[config.mk]
export PLATFORM = asap7
export DESIGN_NAME = gauss_filter
export DESIGN_NICKNAME = d
export VERILOG_FILES = /design/src/rtl/gauss_filter_pkg.sv /design/src/rtl/gauss_tap_rom_ram.sv /design/src/rtl/gauss_filter.sv
export SDC_FILE = /design/constraint.sdc
export NUM_CORES = 2
export LEC_CHECK = 0
export BUFFER_PORTS_ARGS = -buffer_cell BUFx3_ASAP7_75t_R
export CORE_AREA = 1 1 52.4 52.6
export CORNER = TC
export DETAILED_ROUTE_END_ITERATION = 10
export DIE_AREA = 0 0 53.4 53.6
export HOLD_SLACK_MARGIN = 6.0
export SYNTH_ARGS = -nofsm -noshare
export SYNTH_HDL_FRONTEND = slang
export SYNTH_SLANG_ARGS = --single-unit
[constraint.sdc]
# times in ps, capacitances in fF
create_clock -name clk -period 6890 [get_ports clk]
set_input_delay 1378 -clock clk [delete_from_list [all_inputs] [get_ports clk]]
set_output_delay 1378 -clock clk [all_outputs]
set_load 3 [all_outputs]
[src/rtl/gauss_filter_pkg.sv]
// Shared constants, FSM state type and default coefficient table for the
// Gaussian pulse-shaping filter.
package gauss_filter_pkg;

  localparam int unsigned GF_SAMPLE_PER_SYMBOL = 8;
  localparam int unsigned GF_COEF_WIDTH        = 16;
  localparam int unsigned GF_NUM_TAP           = 2 * GF_SAMPLE_PER_SYMBOL + 1;
  localparam int unsigned GF_SUM_GUARD         = 5;
  localparam int unsigned GF_TAP_IDX_WIDTH     = 5;
  localparam int          GF_CENTER_COEF       = 16384;

  typedef enum logic [1:0] {
    ST_IDLE  = 2'd0,
    ST_RUN   = 2'd1,
    ST_FLUSH = 2'd2
  } state_e;

  // Accumulator width: 5 guard bits cover up to 32 full-scale taps.
  function automatic int unsigned gf_sum_width(input int unsigned coef_width);
    return coef_width + GF_SUM_GUARD;
  endfunction

  // Reset table is a pass-through impulse on the centre tap.
  function automatic int gf_default_coef(input int k, input int num_tap);
    return (k == (num_tap - 1) / 2) ? GF_CENTER_COEF : 0;
  endfunction

endpackage

[src/rtl/gauss_tap_rom_ram.sv]
// Writable coefficient table, reloaded with the default impulse on reset.
module gauss_tap_rom_ram
  import gauss_filter_pkg::*;
#(
  parameter int unsigned NUM_TAP    = GF_NUM_TAP,
  parameter int unsigned COEF_WIDTH = GF_COEF_WIDTH
) (
  input  logic                                 clk,
  input  logic                                 rst,
  input  logic                                 wr_en_i,
  input  logic [GF_TAP_IDX_WIDTH-1:0]          wr_idx_i,
  input  logic [COEF_WIDTH-1:0]                wr_data_i,
  output logic [NUM_TAP-1:0][COEF_WIDTH-1:0]   coef_o
);

  logic [NUM_TAP-1:0][COEF_WIDTH-1:0] coef_q;

  // Addresses at or beyond NUM_TAP match no entry and are dropped.
  always_ff @(posedge clk or posedge rst) begin
    if (rst) begin
      for (int k = 0; k < int'(NUM_TAP); k++) begin
        coef_q[k] <= COEF_WIDTH'(gf_default_coef(k, int'(NUM_TAP)));
      end
    end else if (wr_en_i) begin
      for (int k = 0; k < int'(NUM_TAP); k++) begin
        if (wr_idx_i == GF_TAP_IDX_WIDTH'(k)) begin
          coef_q[k] <= wr_data_i;
        end
      end
    end
  end

  assign coef_o = coef_q;

endmodule

[src/rtl/gauss_filter.sv]
// Gaussian FIR on a +/-1 upsampled bit stream with per-packet tail flush.
module gauss_filter
  import gauss_filter_pkg::*;
#(
  parameter int unsigned SAMPLE_PER_SYMBOL      = GF_SAMPLE_PER_SYMBOL,
  parameter int unsigned GAUSS_FILTER_BIT_WIDTH = GF_COEF_WIDTH,
  parameter int unsigned NUM_TAP                = 2 * SAMPLE_PER_SYMBOL + 1,
  localparam int unsigned SUM_WIDTH             = gf_sum_width(GAUSS_FILTER_BIT_WIDTH)
) (
  input  logic                              clk,
  input  logic                              rst,
  input  logic                              bit_upsample,
  input  logic                              bit_upsample_valid,
  input  logic                              bit_upsample_valid_last,
  input  logic [GF_TAP_IDX_WIDTH-1:0]       tap_index,
  input  logic [GAUSS_FILTER_BIT_WIDTH-1:0] tap_value,
  input  logic                              tap_wr,
  output logic                              busy,
  output logic signed [SUM_WIDTH-1:0]       gauss_out,
  output logic                              gauss_out_valid,
  output logic                              gauss_out_valid_last
);

  localparam int unsigned FLUSH_LEN = (NUM_TAP - 1) / 2;
  localparam int unsigned FCNT_W    = $clog2(FLUSH_LEN);

  state_e                     state_q;
  logic [NUM_TAP-1:0]         hist_q;
  logic [NUM_TAP-1:0]         mask_q;
  logic [FCNT_W-1:0]          fcnt_q;
  logic                       phase_q;
  logic                       busy_q;
  logic signed [SUM_WIDTH-1:0] out_q;
  logic                       valid_q;
  logic                       last_q;

  logic [NUM_TAP-1:0][GAUSS_FILTER_BIT_WIDTH-1:0] coef_w;

  logic                       accept_c;
  logic                       flush_shift_c;
  logic                       shift_c;
  logic                       last_flush_c;
  logic [NUM_TAP-1:0]         hist_d;
  logic [NUM_TAP-1:0]         mask_d;
  logic signed [SUM_WIDTH-1:0] sum_d;

  gauss_tap_rom_ram #(
    .NUM_TAP    (NUM_TAP),
    .COEF_WIDTH (GAUSS_FILTER_BIT_WIDTH)
  ) u_taps (
    .clk       (clk),
    .rst       (rst),
    .wr_en_i   (tap_wr && (state_q == ST_IDLE)),
    .wr_idx_i  (tap_index),
    .wr_data_i (tap_value),
    .coef_o    (coef_w)
  );

  // Flush samples land on every second FLUSH cycle, starting with the second.
  assign accept_c      = bit_upsample_valid && (state_q != ST_FLUSH);
  assign flush_shift_c = (state_q == ST_FLUSH) && phase_q;
  assign shift_c       = accept_c || flush_shift_c;
  assign last_flush_c  = flush_shift_c && (fcnt_q == FCNT_W'(FLUSH_LEN - 1));

  assign hist_d = {hist_q[NUM_TAP-2:0], accept_c && bit_upsample};
  assign mask_d = {mask_q[NUM_TAP-2:0], accept_c};

  // Sum over the post-shift window so the result registers on the shift edge.
  always_comb begin
    sum_d = '0;
    for (int k = 0; k < int'(NUM_TAP); k++) begin
      if (mask_d[k]) begin
        if (hist_d[k]) sum_d = sum_d + SUM_WIDTH'($signed(coef_w[k]));
        else           sum_d = sum_d - SUM_WIDTH'($signed(coef_w[k]));
      end
    end
  end

  always_ff @(posedge clk or posedge rst) begin
    if (rst) begin
      state_q <= ST_IDLE;
      hist_q  <= '0;
      mask_q  <= '0;
      fcnt_q  <= '0;
      phase_q <= 1'b0;
      busy_q  <= 1'b0;
      out_q   <= '0;
      valid_q <= 1'b0;
      last_q  <= 1'b0;
    end else begin
      valid_q <= shift_c;
      last_q  <= last_flush_c;
      if (shift_c) begin
        out_q  <= sum_d;
        hist_q <= hist_d;
        mask_q <= mask_d;
      end
      unique case (state_q)
        ST_IDLE: begin
          if (accept_c) begin
            state_q <= bit_upsample_valid_last ? ST_FLUSH : ST_RUN;
            busy_q  <= 1'b1;
            fcnt_q  <= '0;
            phase_q <= 1'b0;
          end
        end
        ST_RUN: begin
          if (accept_c && bit_upsample_valid_last) begin
            state_q <= ST_FLUSH;
            fcnt_q  <= '0;
            phase_q <= 1'b0;
          end
        end
        ST_FLUSH: begin
          phase_q <= ~phase_q;
          if (flush_shift_c) fcnt_q <= fcnt_q + FCNT_W'(1);
          if (last_flush_c) begin
            state_q <= ST_IDLE;
            busy_q  <= 1'b0;
            mask_q  <= '0;
          end
        end
        default: begin
          state_q <= ST_IDLE;
          busy_q  <= 1'b0;
        end
      endcase
    end
  end

  assign busy                 = busy_q;
  assign gauss_out            = out_q;
  assign gauss_out_valid      = valid_q;
  assign gauss_out_valid_last = last_q;

endmodule

# --- Yosys cells after proc, flatten, opt, wreduce, memory -nomap -nowiden ---
# Index checks and enable logic that the tools add are counted.
# W data, S select, Z words.
op_classes:
  n_addsub: 34
  mul: 0
  div_mod_pow: 0
  n_lt_le_gt_ge: 0
  n_eq_ne: 24
  n_shift: 0
  n_mux: 52
  n_bitwise: 2
  n_reduce_logical: 31
ops:
  columns: ["operator", "count"]
  rows:
  - ["$mux W21", 34]
  - ["$add A21 B16 Y21", 16]
  - ["$sub A21 B16 Y21", 16]
  - ["$mux W17", 3]
  - ["$eq A5 B4 Y1 const B", 8]
  - ["$reduce_and A2 Y1", 17]
  - ["$eq A5 B3 Y1 const B", 4]
  - ["$sub A1 B16 Y17 const A", 1]
  - ["$eq A5 B2 Y1 const B", 2]
  - ["$ne A2 B2 Y1 const B", 5]
  - ["$mux W3", 3]
  - ["$pmux W3 S3", 1]
  - ["$reduce_and A3 Y1", 3]
  - ["$mux W2", 4]
  - ["$logic_and A1 B1 Y1", 6]
  - ["$pmux W1 S3", 2]
  - ["$pmux W2 S3", 1]
  - ["$eq A5 B1 Y1 const B", 1]
  - ["$eq A5 B5 Y1 const B", 1]
  - ["$logic_not A5 Y1", 1]
  - ["$mux W1", 4]
  - ["$reduce_and A4 Y1", 1]
  - ["$add A3 B1 Y3 const B", 1]
  - ["$eq A3 B3 Y1 const B", 1]
  - ["other kinds (6)", 7]
totals:
  register_bits: 335
  latch_bits: 0
  mem_bits_rw: 0
  mem_bits_ro: 0
  inputBits: 27
  output_inout_bits: 24
  elab_cells: 169
  mem_count: 0

# --- Logic depth before layout (Yosys ltp) ---
logic_depth:
  word_depth: 53
  mapped_depth: 97
  depth_no_buf: 93

# --- Modules after synthesis ---
# A second synthesis with hierarchy kept.
unflattened:
  hier_cells: 5195
  area_unflattened_um2: 641.316
by_module_without_submodules:
  columns: ["module", "instances", "cells_each", "area_each_um2", "seq_area_each_um2"]
  rows:
  - ["gauss_filter", 1, 3993, 463.105, 23.503]
  - ["gauss_tap_rom_ram", 1, 1202, 178.211, 103.110]

# --- Worst setup path before layout ---
# Ideal clock, no wire load.
synth_path:
  path_type: "input -> register"
  startpoint: "input bit_upsample_valid"
  endpoint: "register out_q[19] (netlist: gauss_out[19])"
  setup_time_ps: 19.1
  arrival_time_ps: 4167.7
  required_ps: 6870.9
  setup_slack_ps: 2703.3
  stages: 94
  n_path_buf: 6
  cell_sequence: "BUFx3 > OAI21x1 > BUFx2 > BUFx2 > BUFx2 > OR3x1 > FAx1 > INVx1 > FAx1 > NOR2x1 > NAND3x1 > NAND2x1 > XNOR2x2 > INVx1 > FAx1 > INVx1 > FAx1 > AND2x2 > [58 not listed] > MAJx2 > XNOR2x2 > OR2x2 > XNOR2x2 > INVx1 > FAx1 > FAx1 > AND2x2 > AO21x1 > FAx1 > INVx1 > FAx1 > INVx1 > FAx1 > XNOR2x2 > AND2x2 > XNOR2x2 > AO21x1"
synth_between:
  elab_chain_len: 52
synth_rtl:
  columns: ["item", "line", "text"]
  rows:
  - ["from (decl)", "gauss_filter.sv:13", "input logic bit_upsample_valid,"]
  - ["$logic_and A1 B1 Y1 *", "gauss_filter.sv:60", "assign accept_c = bit_upsample_valid && (state_q != ST_FLUSH);"]
  - ["$logic_and A1 B1 Y1", "gauss_filter.sv:65", "assign hist_d = {hist_q[NUM_TAP-2:0], accept_c && bit_upsample};"]
  - ["$mux W21", "gauss_filter.sv:73", "if (hist_d[k]) sum_d = sum_d + SUM_WIDTH'($signed(coef_w[k]));"]
  - ["$mux W21", "gauss_filter.sv:72", "if (mask_d[k]) begin"]
  - ["$sub A21 B16 Y21 / $add A21 B16 Y21 (equally long branches)", "gauss_filter.sv:74, gauss_filter.sv:73", null]
  - ["$mux W21", "gauss_filter.sv:73", null]
  - ["$mux W21", "gauss_filter.sv:72", null]
  - ["$sub A21 B16 Y21 / $add A21 B16 Y21 (equally long branches)", "gauss_filter.sv:74, gauss_filter.sv:73", null]
  - ["[36 not listed]", null, null]
  - ["$mux W21", "gauss_filter.sv:73", null]
  - ["$mux W21", "gauss_filter.sv:72", null]
  - ["$sub A21 B16 Y21 / $add A21 B16 Y21 (equally long branches)", "gauss_filter.sv:74, gauss_filter.sv:73", null]
  - ["$mux W21", "gauss_filter.sv:73", null]
  - ["$mux W21", "gauss_filter.sv:72", null]
  - ["$sub A21 B16 Y21 / $add A21 B16 Y21 (equally long branches)", "gauss_filter.sv:74, gauss_filter.sv:73", null]
  - ["$mux W21", "gauss_filter.sv:73", null]
  - ["$mux W21", "gauss_filter.sv:72", null]
  - ["to (signal assigned)", "gauss_filter.sv:94", "out_q <= sum_d;"]
  - ["to (decl)", "gauss_filter.sv:33", "logic signed [SUM_WIDTH-1:0] out_q;"]
# Every way passes the cells marked *; elsewhere a longest branch is shown, timed or not.
# A chain may end at the register's enable or synchronous reset.

# --- Worst setup path in the final report ---
# Ends and elaborated chain as after synthesis.

==> qor.csv <==
metric;value;unit
status;complete, no violations;
crit_start;bit_upsample_valid;
r2r-start;hist_q[0];
layout-drive-gt1-share;0.365;
syn-cell-area;655;um2
hpwl;11900;um
max_freq;0.237;GHz
synth_comb_area_leader;simple AND/OR/NAND/NOR gates;
crit_fanout;19;
synth_top_area_cell;DFFASRHQNx1;
synth.top_cell.area_share;0.193;
clkTransAtPathRegs;17;ps
dieArea;2860;um2
die_h;53.6;um
worstSkewPairLatency;89;ps
crit_family;simple AND/OR/NAND/NOR gates;
final_cells;5979;
grt_first_pass_wirelength;24100;um
wl_m2;6310;um
core_area;2630;um2
drc;0;
rows;190;
critPathLaunchType;primary input;
cts_resized;0;
syn2layout_area_growth;4.89;%
grt_pass1_vias;43900;
critPathBufInv;15;
hold_class;reg2reg;
postCtsHoldBufs;0;
io_pins;51;
diodes;0;
async_flop_share;1.00;
portBuffers;50;
synth_cells;5211;
synth.avg_cell_area;0.126;um2
slew_headroom;0.0307;
totalNegativeSetupSlack;0;ps
slowest_delay;82;ps
routed_wl;15900;um
yosys_warnings;1;
rsz0062_at_grt;no;
cts_setup_buffers;0;
detail_route.vias_per_cell;8.38;
cts-root-buf;BUFx16f;
endpoint_kind;register;
initial_core_util;0.249;
post-route-util;0.261;
wl_m3;8090;um
die_x;53.4;um
synth.area.top_cells;DFFASRHQNx1, XNOR2x2, NAND2x1, OA21x2, AO21x1;
grt_max_degree;134;
worst-slew-pin-transition;310;ps
gp_congestion;0.565;
hold_viol;0;
clock_path_buffers;3;
post-place-cells;5938;
vias;50100;
track_usage;0.0636;
grt-ovfl-total;0;
setup_violations;0;
required;6951;ps
cap_violations;0;
synthFlopType;DFFASRHQNx1;
nets;5530;
post_drt_wl_per_cell;2.65;um
numCtsBuffers;23;
synth_compound_area_frac;0.273;
synth.yosys.seq_area_share;0.193;
fin_ws;2662;ps
period_share;0.614;
cp_common_cell;FAx1;
slew_viol_final;0;
cp_data_arrival_time;4289;ps
htreeDepth;1;
final_antenna_net_count;0;
firstDrtPassIters;4;
dp_slack;2586;ps
skew;12.8;ps
cts_tree;done;
ys_ff_latch;334;
drt_first_iter_violations;1101;
fin_crit;4228;ps
synthAdderAreaFrac;0.0685;
hp-start;gauss_out[17];
clock_sinks;334;
ys_types;56;
synthSimpleGateAreaFrac;0.285;
synth-xor-area-share;0.126;
route.m4.wl;1260;um
cpMaxStageDelayCell;FAx1;
critPathKind;in2reg;
per-stage QoR:
step | cell area (um2) | hold WS, ps
2_1_floorplan | 670 | 56.0
3_3_place_gp | 674 | 58.2
3_5_place_dp | 674 | 58.9
4_1_cts | 688 | 58.7
5_1_grt | 688 | 60.0
6_report | 688 | 58.3
cell usage in the layout (no fill, tap or decap), drive strengths merged, types with 7 or more instances in the layout:
cell type / netlist / final
OR4: 110 / 110
AOI21: 87 / 87
TIEHI: 1 / 334
OA211: 123 / 123
XNOR2: 361 / 361
AOI211: 46 / 46
OR3: 161 / 161
OR5: 76 / 76
AND4: 133 / 133
AO21: 406 / 406
AOI221: 12 / 12
NOR2: 141 / 141
AO31: 46 / 46
AOI22: 25 / 25
AO22: 23 / 23
OA31: 40 / 40
AO32: 33 / 33
OA21: 477 / 477
AO221: 42 / 42
AND2: 263 / 263
AND5: 62 / 62
FA: 112 / 112
MAJ: 168 / 168
AO211: 45 / 45
AND3: 250 / 250
BUF: 277 / 127
OR2: 123 / 123
NOR3: 38 / 38
XOR2: 153 / 153
NAND2: 564 / 564
OAI21: 86 / 86
NAND3: 46 / 46
DFFASRHQN: 334 / 334
INV: 326 / 334
OAI22: 7 / 7
sequential cells by signal, summed over array words and instances, names as in the netlist:
name,count
gauss_out,21
state_q,2
gauss_out_valid_last,1
hist_q,16
gauss_out_valid,1
fcnt_q,3
u_taps.coef_o,272
busy,1
phase_q,1
mask_q,16
metal layers:
layer | vias to the layer above | track usage
M5 | 2 | 0.00582
M1 | 18500 | -
M7 | - | 0
M3 | 2500 | 0.136
M4 | 145 | 0.00785
M6 | 0 | 0
M2 | 29000 | 0.156
layout make-up:
| cell class | instances | area (um2) |
|---|---|---|
| Tap cell | 572 | 16.7 |
| Multi-Input combinational cell | 4273 | 493 |
| Timing Repair Buffer | 99 | 8.89 |
| Sequential cell | 334 | 127 |
| Clock buffer | 28 | 10.6 |
| Tie cell | 334 | 14.6 |
| Inverter | 326 | 14.3 |
| Fill cell | 11400 | 1950 |
| Clock inverter | 13 | 2.55 |
cells in the mapped netlist (all sizes together), types with 153 or more instances:
library cell  number
AO21             406
OA21             477
AND3             250
AND2             263
OR3              161
NAND2            564
XOR2             153
XNOR2            361
DFFASRHQN        334
MAJ              168
BUF              277
INV              326
cells by family (layout without fill, tap and decap cells):
kind of cell               count (synthesis)  in the layout
and+or+nand+nor                         1967           1967
AOI/OAI and AO/OA                       1512           1512
buffers and inverters                    603            466
xor gates and xnor gates                 514            514
DFF                                      334            334
adders and majority gates                280            280
other                                      1            334
path summary, 6_finish.rpt:
check,slack [ps],to,cells past startpoint
worst max-delay path,2662,gauss_out[19],88
worst min-delay path,58,gauss_out[17],1
worst max register to register,3827,gauss_out[19],88
worst min register to register,58,gauss_out[17],1
max in group asynchronous,5253,u_taps.coef_o[142],4
min in group asynchronous,1306,u_taps.coef_o[263],2
Power is left out: the tool's default activity adds up to more than one toggle a clock period on the data nets, which glitch-free logic cannot reach.
